$ cat src/rtl/mean_seq_ctrl.sv
// Sequencer for the mean-calculation datapath: start/release handshake, ROM word
// stepping, accumulator clear/enable and mean-load strobes, ready/done status.
module mean_seq_ctrl #(
  parameter int N_WORDS = 32,
  parameter int ADDR_W  = 6,
  parameter int SHIFT   = 5
) (
  input  logic              clk,
  input  logic              rst,
  input  logic              start,
  output logic              ready,
  output logic [ADDR_W-1:0] rom_addr,
  output logic              acc_clr,
  output logic              acc_en,
  output logic              mean_ld,
  output logic              done,
  output logic [2:0]        state_dbg
);

  // The datapath divides by shifting, so the word count must be a power of two.
  if (N_WORDS != (1 << SHIFT)) begin : g_bad_shift
    $error("mean_seq_ctrl: N_WORDS must equal 2**SHIFT");
  end

  typedef enum logic [2:0] {
    IDLE     = 3'd0,
    WAIT_REL = 3'd1,
    INIT     = 3'd2,
    ACCUM    = 3'd3,
    DIV      = 3'd4,
    DONE     = 3'd5
  } state_t;

  localparam logic [ADDR_W-1:0] FIRST = ADDR_W'(1);
  localparam logic [ADDR_W-1:0] LAST  = ADDR_W'(N_WORDS);

  state_t            state, state_nxt;
  logic [ADDR_W-1:0] cnt, cnt_nxt;

  always_ff @(posedge clk or negedge rst) begin
    if (!rst) begin
      state <= IDLE;
      cnt   <= FIRST;
    end else begin
      state <= state_nxt;
      cnt   <= cnt_nxt;
    end
  end

  // Handshake: start is a level request. IDLE (ready=1) takes it when high,
  // WAIT_REL holds until it falls, and only then does a run begin. Start is
  // not looked at again until the run has returned to IDLE.
  always_comb begin
    state_nxt = IDLE;
    cnt_nxt   = cnt;
    ready     = 1'b0;
    acc_clr   = 1'b0;
    acc_en    = 1'b0;
    mean_ld   = 1'b0;
    done      = 1'b0;
    case (state)
      IDLE: begin
        ready     = 1'b1;
        state_nxt = start ? WAIT_REL : IDLE;
      end
      WAIT_REL: begin
        state_nxt = start ? WAIT_REL : INIT;
      end
      INIT: begin
        acc_clr   = 1'b1;
        cnt_nxt   = FIRST;
        state_nxt = ACCUM;
      end
      ACCUM: begin
        acc_en = 1'b1;
        // Any cnt at or past the last word ends the run, so cnt cannot wrap.
        if (cnt < LAST) begin
          cnt_nxt   = cnt + FIRST;
          state_nxt = ACCUM;
        end else begin
          state_nxt = DIV;
        end
      end
      DIV: begin
        mean_ld   = 1'b1;
        state_nxt = DONE;
      end
      DONE: begin
        done      = 1'b1;
        state_nxt = IDLE;
      end
      default: state_nxt = IDLE;
    endcase
  end

  assign rom_addr  = cnt;
  assign state_dbg = state;

endmodule

$ cat config.mk
export PLATFORM = ihp-sg13g2
export DESIGN_NAME = mean_seq_ctrl
export DESIGN_NICKNAME = d
export VERILOG_FILES = /design/src/rtl/mean_seq_ctrl.sv
export SDC_FILE = /design/constraint.sdc
export NUM_CORES = 1
export LEC_CHECK = 0
export BUFFER_PORTS_ARGS = -buffer_cell sg13g2_buf_2
export CORE_AREA = 20 20 83 86
export CTS_BUF_LIST = sg13g2_buf_2 sg13g2_buf_4 sg13g2_buf_8
export DETAILED_ROUTE_END_ITERATION = 10
export DIE_AREA = 0 0 103 106
export PLACE_DENSITY = 0.46
export SETUP_SLACK_MARGIN = 0.02
export SLEW_MARGIN = 10
export SYNTH_ARGS = -nofsm -noshare
export SYNTH_HDL_FRONTEND = slang
export SYNTH_SLANG_ARGS = --single-unit
$ cat constraint.sdc
create_clock -name clk -period 1.8 [get_ports clk]
set_input_delay 0.36 -clock clk [delete_from_list [all_inputs] [get_ports clk]]
set_output_delay 0.36 -clock clk [all_outputs]
set_load 0.02 [all_outputs]
# Word level (Yosys, flattened, before mapping)

Cells that the tools add are included.

Register bits after elaboration: 9
Bits of input ports: 3
Output and inout port bits: 14
Logic and storage cells: 24

Add/subtract/negate cells: 1
Order comparisons: 1
Equal/unequal tests: 6
Muxes and demuxes: 11
Reduce and logical (&&, ||, !) cells: 3

Operators by type and width:

| kind                | number |
|---|---|
| $pmux 3 s5          | 1 |
| $pmux 6 s2          | 1 |
| $add 6x1->6 const B | 1 |
| $eq 3x2->1 const B  | 2 |
| $eq 3x3->1 const B  | 2 |
| $lt 6x6->1 const B  | 1 |
| $mux 1              | 6 |
| $mux 6              | 1 |
| $eq 3x1->1 const B  | 1 |
| $logic_not 3->1     | 1 |
| $mux 3              | 1 |
| $mux 2              | 1 |
| $ne 2x2->1 const B  | 1 |
| $reduce_and 2->1    | 1 |
| $reduce_bool 2->1   | 1 |

# Depth between registers and ports, before layout

Gate-level depths: netlist (run 1).

Word-level depth: 3
Depth in mapped cells: 5
Depth with buffers taken out: 4

# Worst setup path before layout (run 1)

Ideal clock, no wire load.

Kind: register -> output
From: register state[1], in the netlist state_dbg[1]
To: output acc_clr
Arrival: 0.646 ns
Data required time: 1.440 ns
Path slack: 0.794 ns
Stages on the path, launching flop included: 4
Path buffers: 1
Cell sequence: dfrbpq_1 nand2b_1 buf_4 nor2_1

Word-level cells in the longest chain between the ends: 2

RTL lines:

| element                  | line | source |
|---|---|---|
| start: declaration       | 37   | `state_t state, state_nxt;` |
| start signal: assignment | 45   | `state <= state_nxt;` |
| $eq 3x2->1               | 61   | `case (state)` |
| $mux 1                   | 61   |  |
| end: declaration         | 13   | `output logic acc_clr,` |

No other way between the ends.

# Final worst setup path (run 1)

From: register state[0], in the netlist state_dbg[0]
To: output acc_en

Word-level cells in the longest chain between the ends: 2

RTL lines:

| element          | line | source |
|---|---|---|
| $eq 3x2->1       | 61   |  |
| $mux 1           | 61   |  |
| end: declaration | 14   | `output logic acc_en,` |

No other way between the ends.

==> results.toml, run 1 <==
[setup_path]
r2r_slack_ps = 850
startpoint_type = "flip-flop"
cp_data_arrival_time_ps = 940
rr_endpoint = "rom_addr[4]$_DFFE_PN0P_"
crit_type = "reg2out"
crit_fanout = 8
worst_r2r_path_depth = 5
r2r_start = "state_dbg[1]$_DFF_PN0_"
required_ps = 1440
worst_setup_path_end_kind = "output pin"

[worst_hold_path]
min_to = "rom_addr[4]$_DFFE_PN0P_"
min_path_type = "reg2reg"
whs_path_depth = 2
hold_start = "rom_addr[4]$_DFFE_PN0P_"

[sta]
min_period_ps = 1300
max_freq_mhz = 766
hold_viol_final = 0
rsz0062_at_grt = "no"
slew_violations = 0
slew_headroom_pct = 93.3
setup-tns-final_ps = 0
tightestPinTransition_ps = 168
setup_violations = 0
finalCritPeriodShare_pct = 72.5
drv_fanout = 0
fin_skew_ps = 3.87

[power]
ir_worst_vdd_uv = 3800
pwr-share-comb_pct = 44.3
switching_share_pct = 36.8
p_clk_share_pct = 8.5
power.internal_w = 0.000612
power_switching_w = 0.000356
seqPwrFrac_pct = 47.2
powerDensity_nw_per_um2 = 885
p_leak_nw = 170

[detailed_routing]
firstDrtPassIters = 3
wl_metal4_um = 0
wl_metal2_um = 974
highest_layer = "Metal3"
drc = 0
wirelength_um = 1870
vias = 438
wl_metal3_um = 892
ant_nets = 0
routedWlPerCell_um = 22.8
vias_per_cell = 5.34
first_iter_violations = 13

[global_route]
antenna_found_initial = 0
grt_pass1_wl_um = 2830
grt_pass1_vias = 455
grt_max_degree = 9
grt-ovfl-total = 0
grt_usage_pct = 2.55

[clocking]
cts_max_level = 1
cts_buffers = 3
cts.sinks = 9
path_clk_slew_ps = 60
cts_resized = 0
clk_latency_ps = 160
postCtsSetupBuffers = 0
root_buffer = "buf_2"
cts_buffer_depth = 2
cts_tree = "done"
holdBufCountCts = 0

[run]
drv_cap = 0

[yosys]
synth_warnings = 1
ys_seq_area_share_pct = 49.3
synth_commonest_cells = "9 x dfrbpq_1, 7 x nand2_1, 5 x inv_1, 5 x nand3_1, 5 x nor2_1"
yosys-top-cells-area = "dfrbpq_1 49%, nand2_1 5.7%, nand3_1 5.1%, or4_1 4.9%, nor2_1 4.1%"
syn_area_um2 = 894
yosysMostFrequentCell = "dfrbpq_1"
synth_top_area_cell = "dfrbpq_1"
synth_cell_type_count = 20
postSynthCellCount = 58
syn-mean-instance-area_um2 = 15.4
synth_top_area_share_pct = 49.3
synthFlopType = "dfrbpq_1"
synth_nets = 61
ys_seq_elements = 9

[placement]
port_buffers = 16
hpwl_um = 1490
place_congestion = 0.493
dpl-instance-area_um2 = 1060

[layout]
stdcell_area_um2 = 1090
n_fill_cell = 267
fin_nets = 86
post-route-util_pct = 29.0
antenna-diode-count = 0
drive_gt1_share_pct = 25.6
areaGrowthSynthToFinish_pct = 22.3

[die]
initial_core_util_pct = 23.7
core_area_um2 = 3770
fp.dieH_um = 106
rows = 16
nWellTaps = 0
io_pins = 17
die_w_um = 103
die_area_um2 = 10900

[status]
status = "complete, no violations"
-- how the worst max path moves through the flow --
stage	from	slack, ps	end	depth (start not counted)
after CTS	state_dbg[0]$_DFF_PN0_	480	acc_en	4
after floorplan	state_dbg[1]$_DFF_PN0_	790	acc_clr	3
after global routing	state_dbg[0]$_DFF_PN0_	390	acc_en	4
after detailed placement	state_dbg[0]$_DFF_PN0_	680	acc_en	4
after global placement	state_dbg[0]$_DFF_PN0_	620	acc_en	4
final	state_dbg[0]$_DFF_PN0_	500	acc_en	4
-- layout by cell type (no fill, tap or decap), types with 2 or more instances in the layout --
cell,count
nand2_1,7
o21ai_1,3
and2_1,2
or4_1,3
dfrbpq_1,9
a21oi_1,2
nand2b_1,3
buf_2,19
nor3_1,4
nor2_1,5
nor2b_1,2
nand3_1,5
inv_1,6
buf_1,5
-- layout make-up --
cell class | count | area [um^2] | area share [%]
flip-flops and latches | 9 | 441 | 40.3
multi-input cells | 43 | 412 | 37.6
repair buffers | 21 | 181 | 16.6
clock buffers | 3 | 27.2 | 2.49
inverters | 5 | 27.2 | 2.49
clock inverters | 1 | 5.44 | 0.498
-- power by group through the flow --
| stage | clock (W) | sequential (W) | combinational [W] |
|---|---|---|---|
| 2_1_floorplan | 0 | 0.000514 | 0.000233 |
| 5_1_grt | 0.0000927 | 0.000469 | 0.000472 |
| 6_report | 0.0000823 | 0.000457 | 0.000429 |
| 4_1_cts | 0.0000847 | 0.000460 | 0.000436 |
| 3_3_place_gp | 0 | 0.000465 | 0.000438 |
| 3_5_place_dp | 0 | 0.000465 | 0.000434 |
-- critical path, cell delays in order, from the launching register on --
cell      delay, ps
dfrbpq_1        210
buf_1           180
inv_1           170
nor2_1          110
buf_2           120
-- sequential cells by signal, indices dropped and copies added (netlist names) --
name / count
rom_addr: 6
state_dbg: 3
-- routing by layer --
| layer | up-vias | GRT usage [%] |
|---|---|---|
| Metal4 | 0 | 0 |
| Metal2 | 184 | 5.84 |
| Metal1 | 254 | - |
| Metal3 | 0 | 4.54 |
| Metal5 | - | 0 |
-- cell families (layout without fill, tap and decap cells) --
logic type | after synthesis | after routing | share of synthesized area [%]
DFF | 9 | 9 | 49.3
muxes | 1 | 1 | 2.03
and+or+nand+nor | 34 | 34 | 34.3
AOI/OAI and AO/OA | 8 | 8 | 9.74
buffers and inverters | 6 | 30 | 4.67
-- metrics by stage --
step | hold WS, ps | setup slack [ps] | cells | total power [W]
floorplan | 329 | 794 | 58 | 0.000747
global placement | 303 | 616 | 78 | 0.000903
detailed placement | 305 | 681 | 78 | 0.000899
CTS | 324 | 478 | 82 | 0.000981
global route | 354 | 394 | 82 | 0.00103
finish | 314 | 495 | 82 | 0.000968
Power figures use the tool's default switching activity.
==> run 2: changes to the inputs <==
- clock period: 1.8 -> 1.28 ns (I/O delays scaled with it)
==> results.toml, run 2 (same netlist as run 1, synthesis figures left out) <==
[clocking]
cts_buffer_depth = 2
holdBufCountCts = 0
cts_resized = 0
cts_max_level = 1
root_buffer = "buf_2"
cts_buffers = 3
cts.sinks = 9
path_clk_slew_ps = 60
clk_latency_ps = 160
cts_tree = "done"
postCtsSetupBuffers = 0

[sta]
tightestPinTransition_ps = 194
finalCritPeriodShare_pct = 86.9
drv_fanout = 0
max_freq_mhz = 899
hold_viol_final = 0
rsz0062_at_grt = "no"
fin_skew_ps = 4.85
setup-tns-final_ps = 0
min_period_ps = 1110
slew_violations = 0
slew_headroom_pct = 92.3
setup_violations = 0

[layout]
fin_nets = 87
post-route-util_pct = 29.2
largest_reg_flops = 6
final_cell_mix = "19 x buf_2, 9 x dfrbpq_1, 7 x nand2_1"
n_fill_cell = 272
multi_input_area_um2 = 412
drive_gt1_share_pct = 25.3
antenna-diode-count = 0
final_common_cell = "buf_2"
areaGrowthSynthToFinish_pct = 23.1
seqCellArea_um2 = 441

[detailed_routing]
drc = 0
ant_nets = 0
wirelength_um = 1930
firstDrtPassIters = 4
vias = 452
vias_per_cell = 5.45
first_iter_violations = 43
routedWlPerCell_um = 23.2

[placement]
port_buffers = 16
hpwl_um = 1560
place_congestion = 0.495

[setup_path]
worstPathCellList = "buf_1, nor2b_1, and2_1, buf_2"
required_ps = 1020
cp_slowest_stage_delay_ps = 190
crit_family = "simple AND/OR/NAND/NOR gates"
crit_fanout = 8
crit_type = "reg2out"
cp_slowest_cell = "dfrbpq_1"
startpoint_type = "flip-flop"
cp_num_buf_inv = 2
worst_setup_path_end_kind = "output pin"
cp_data_arrival_time_ps = 860

[power]
p_clk_share_pct = 7.9
powerDensity_nw_per_um2 = 1240
p_leak_nw = 169
seqPwrFrac_pct = 47.3
power.internal_w = 0.000864
power_switching_w = 0.000502
pwr-share-comb_pct = 44.8
ir_worst_vdd_uv = 5280
switching_share_pct = 36.7
p_total_w = 0.00137

[global_route]
grt-ovfl-total = 0
antenna_found_initial = 0
grt_pass1_vias = 506
grt_pass1_wl_um = 3020
grt_max_degree = 9
grt_usage_pct = 2.66

[die]
core_area_um2 = 3770
fp.dieH_um = 106
die_area_um2 = 10900
rows = 16
nWellTaps = 0
io_pins = 17
initial_core_util_pct = 23.7
die_w_um = 103

[run]
drv_cap = 0

[status]
status = "complete, no violations"

[worst_hold_path]
min_path_type = "in2async"
run 2: cell count changes in the layout (fill, tap and decap cells not counted):
cell	before	now
buf_1	5	6
run 2: cell type report:
cell class              instances  share of cell area, %
clock buffers                   3                   2.47
clock inverters                 1                  0.494
inverters                       5                   2.47
multi-input cells              43                   37.4
flip-flops and latches          9                   40.0
repair buffers                 22                   17.1
run 2: metal layers:
metal	wire length (um)	vias up	GRT usage [%]
Metal1	-	257	-
Metal2	968	193	5.79
Metal3	944	2	4.94
Metal4	15	0	0
Metal5	0	-	0
run 2: path summary, 6_finish.rpt:
| kind | from | to | slack (ps) | depth (start not counted) |
|---|---|---|---|---|
| max | state_dbg[2]$_DFF_PN0_ | mean_ld | 170 | 4 |
| min reg2reg | rom_addr[4]$_DFFE_PN0P_ | rom_addr[4]$_DFFE_PN0P_ | 300 | 2 |
| max reg2reg | state_dbg[1]$_DFF_PN0_ | rom_addr[4]$_DFFE_PN0P_ | 360 | 5 |
| min | rst | state_dbg[2]$_DFF_PN0_ | 290 | 1 |
| max in group asynchronous | rst | rom_addr[4]$_DFFE_PN0P_ | 730 | 2 |
| min in group clk | start | state_dbg[1]$_DFF_PN0_ | 290 | 4 |
run 2: worst register-to-register path, delay by kind of cell, from the launching register on:
family                 cells  stage delay, ps
multiplexers               1             120
AND/OR/NAND/NOR            2             260
flip-flops                 1             200
buffers and inverters      1             140
AO/OA/AOI/OAI              1              70
run 2: per-stage QoR:
step / setup slack (ps) / instances / hold WS (ps) / area (um^2)
after global placement: 349 / 79 / 292 / 1070
final: 168 / 83 / 286 / 1100
after CTS: 158 / 83 / 279 / 1100
after global routing: 93.5 / 83 / 272 / 1100
after detailed placement: 356 / 79 / 291 / 1070
after floorplan: 378 / 58 / 329 / 894
run 2: power groups by stage:
stage          Sequential, W  Clock, W  Combinational, W
4_1_cts             0.000649  0.000115          0.000628
2_1_floorplan       0.000723         0          0.000328
3_3_place_gp        0.000653         0          0.000629
6_report            0.000647  0.000108          0.000611
5_1_grt             0.000665  0.000124          0.000685
3_5_place_dp        0.000656         0          0.000622
==> run 3: changes to the inputs <==
- ABC_AREA: unset -> 1
- PLACE_DENSITY: 0.46 -> 0.45
==> results.toml, run 3 <==
[status]
status = "complete, no violations"

[clocking]
clk_latency_ps = 160
postCtsSetupBuffers = 0
path_clk_slew_ps = 60
cts_max_level = 1
cts_buffers = 3
root_buffer = "buf_2"
holdBufCountCts = 0
cts.sinks = 9
cts_resized = 0
cts_tree = "done"
cts_buffer_depth = 2

[power]
power_switching_w = 0.000470
p_clk_share_pct = 9.5
ir_worst_vdd_uv = 3730
powerDensity_nw_per_um2 = 1170
p_total_w = 0.00121
pwr-share-comb_pct = 39.8
switching_share_pct = 38.8
seqPwrFrac_pct = 50.7
power.internal_w = 0.000739
p_leak_nw = 173

[detailed_routing]
wl_metal4_um = 6
vias_per_cell = 5.78
ant_nets = 0
wl_metal3_um = 1030
wl_metal2_um = 839
first_iter_violations = 26
drc = 0
routedWlPerCell_um = 25.4
highest_layer = "Metal4"
vias = 428
firstDrtPassIters = 3
wirelength_um = 1880

[sta]
hold_slack_ps = 301
slew_violations = 0
hold_viol_final = 0
max_freq_mhz = 923
drv_fanout = 0
tightestPinTransition_ps = 215
slew_headroom_pct = 91.4
min_period_ps = 1080
finalCritPeriodShare_pct = 84.7
rsz0062_at_grt = "no"
setup-tns-final_ps = 0
fin_skew_ps = 4.75
setup_violations = 0

[yosys]
ys_seq_elements = 9
yosysMostFrequentCell = "dfrbpq_1"
synth_top_area_cell = "dfrbpq_1"
synth_cell_type_count = 20
ys_seq_area_share_pct = 52.1
synth_commonest_cells = "9 x dfrbpq_1, 5 x inv_1, 5 x nand2_1"
synth_warnings = 1
synth_top_area_share_pct = 52.1
postSynthCellCount = 53
syn_area_um2 = 846
yosys-top-cells-area = "dfrbpq_1 52%, a21oi_1 4.3%, nand2_1 4.3%, a21oi_2 3.4%, nor2_1 3.4%"
synth_nets = 56
syn-mean-instance-area_um2 = 16.0
synthFlopType = "dfrbpq_1"

[layout]
areaGrowthSynthToFinish_pct = 21.9
drive_gt1_share_pct = 40.5
final_cell_mix = "19 x buf_2, 9 x dfrbpq_1, 6 x inv_1"
fin_nets = 78
multi_input_area_um2 = 341
final_common_cell = "buf_2"
seqCellArea_um2 = 441
n_fill_cell = 272
largest_reg_flops = 6
antenna-diode-count = 0

[setup_path]
worstPathCellList = "nor3_1, buf_2"
startpoint_type = "flip-flop"
cp_slowest_stage_delay_ps = 290
cp_num_buf_inv = 1
crit_family = "flip-flops"
required_ps = 1020
crit_fanout = 8
crit_type = "reg2out"
worst_setup_path_end_kind = "output pin"
cp_slowest_cell = "dfrbpq_1"
cp_data_arrival_time_ps = 830

[run]
drv_cap = 0

[global_route]
grt-ovfl-total = 0
grt_pass1_vias = 457
grt_usage_pct = 2.59
grt_max_degree = 9
antenna_found_initial = 0
grt_pass1_wl_um = 2940

[worst_hold_path]
min_path_type = "in2reg"

[die]
die_w_um = 103
core_area_um2 = 3770
initial_core_util_pct = 22.4
fp.dieH_um = 106
rows = 16
nWellTaps = 0
die_area_um2 = 10900
io_pins = 17

[placement]
port_buffers = 16
place_congestion = 0.501
hpwl_um = 1500
==> run 3: changes by cell type in the layout (fill, tap and decap cells not counted), sizes merged, moves of 2 or more <==
| cell | previous run | this run |
|---|---|---|
| nor2b | 2 | 0 |
| or4 | 3 | 0 |
| buf | 25 | 20 |
| inv | 6 | 10 |
| and2 | 2 | 0 |
| a21oi | 3 | 6 |
| nand2b | 3 | 1 |
| nand4 | 0 | 2 |
| nand3 | 5 | 3 |
==> run 3: metrics by stage <==
stage / worst slack [ps] / instance area [um^2] / std cells / utilization [%]
floorplan: 408 / 846 / 53 / -
global placement: 351 / 998 / 70 / 26.4
detailed placement: 368 / 998 / 70 / 26.4
CTS: 167 / 1030 / 74 / 27.3
global route: 118 / 1030 / 74 / 27.3
finish: 196 / 1030 / 74 / 27.3
==> run 3: worst min-delay path, stage by stage <==
cell and delay (ps):
buf_2 60, nand3_1 40, nand3b_1 70
==> run 3: power by group through the flow <==
stage	combinational, W	clock, W	sequential [W]
floorplan	0.000262	0	0.000649
global placement	0.000491	0	0.000617
detailed placement	0.000485	0	0.000621
CTS	0.000491	0.000120	0.000613
global route	0.000540	0.000131	0.000625
finish	0.000481	0.000115	0.000613
==> run 3: layout make-up <==
type | count | share of cell area, %
sequential | 9 | 42.8
multi-input combinational | 35 | 33.1
timing repair buffer | 17 | 14.8
inverter | 9 | 6.16
clock buffer | 3 | 2.64
clock inverter | 1 | 0.528
==> run 3: per-layer routing <==
layer | track usage (%) | up-vias
Metal5 | 0 | -
Metal4 | 0 | 0
Metal2 | 5.15 | 198
Metal1 | - | 228
Metal3 | 5.17 | 2
==> run 3: kinds of logic after synthesis <==
logic type	after synthesis	share of synthesized area, %
AO/OA/AOI/OAI	10	12.7
AND/OR/NAND/NOR	25	27.7
flip-flops	9	52.1
buffers and inverters	9	7.51
==> run 3: path summary, 6_finish.rpt <==
path | startpoint | end | slack (ps) | cells after the start
max in group asynchronous | rst | rom_addr[4]$_DFFE_PN0P_ | 750 | 2
max reg2reg | state_dbg[0]$_DFF_PN0_ | rom_addr[2]$_DFFE_PN0P_ | 370 | 4
min in group asynchronous | rst | rom_addr[0]$_DFFE_PN1P_ | 310 | 1
min reg2reg | rom_addr[0]$_DFFE_PN1P_ | rom_addr[0]$_DFFE_PN1P_ | 330 | 1
max | state_dbg[0]$_DFF_PN0_ | mean_ld | 200 | 2
min | start | state_dbg[0]$_DFF_PN0_ | 300 | 3
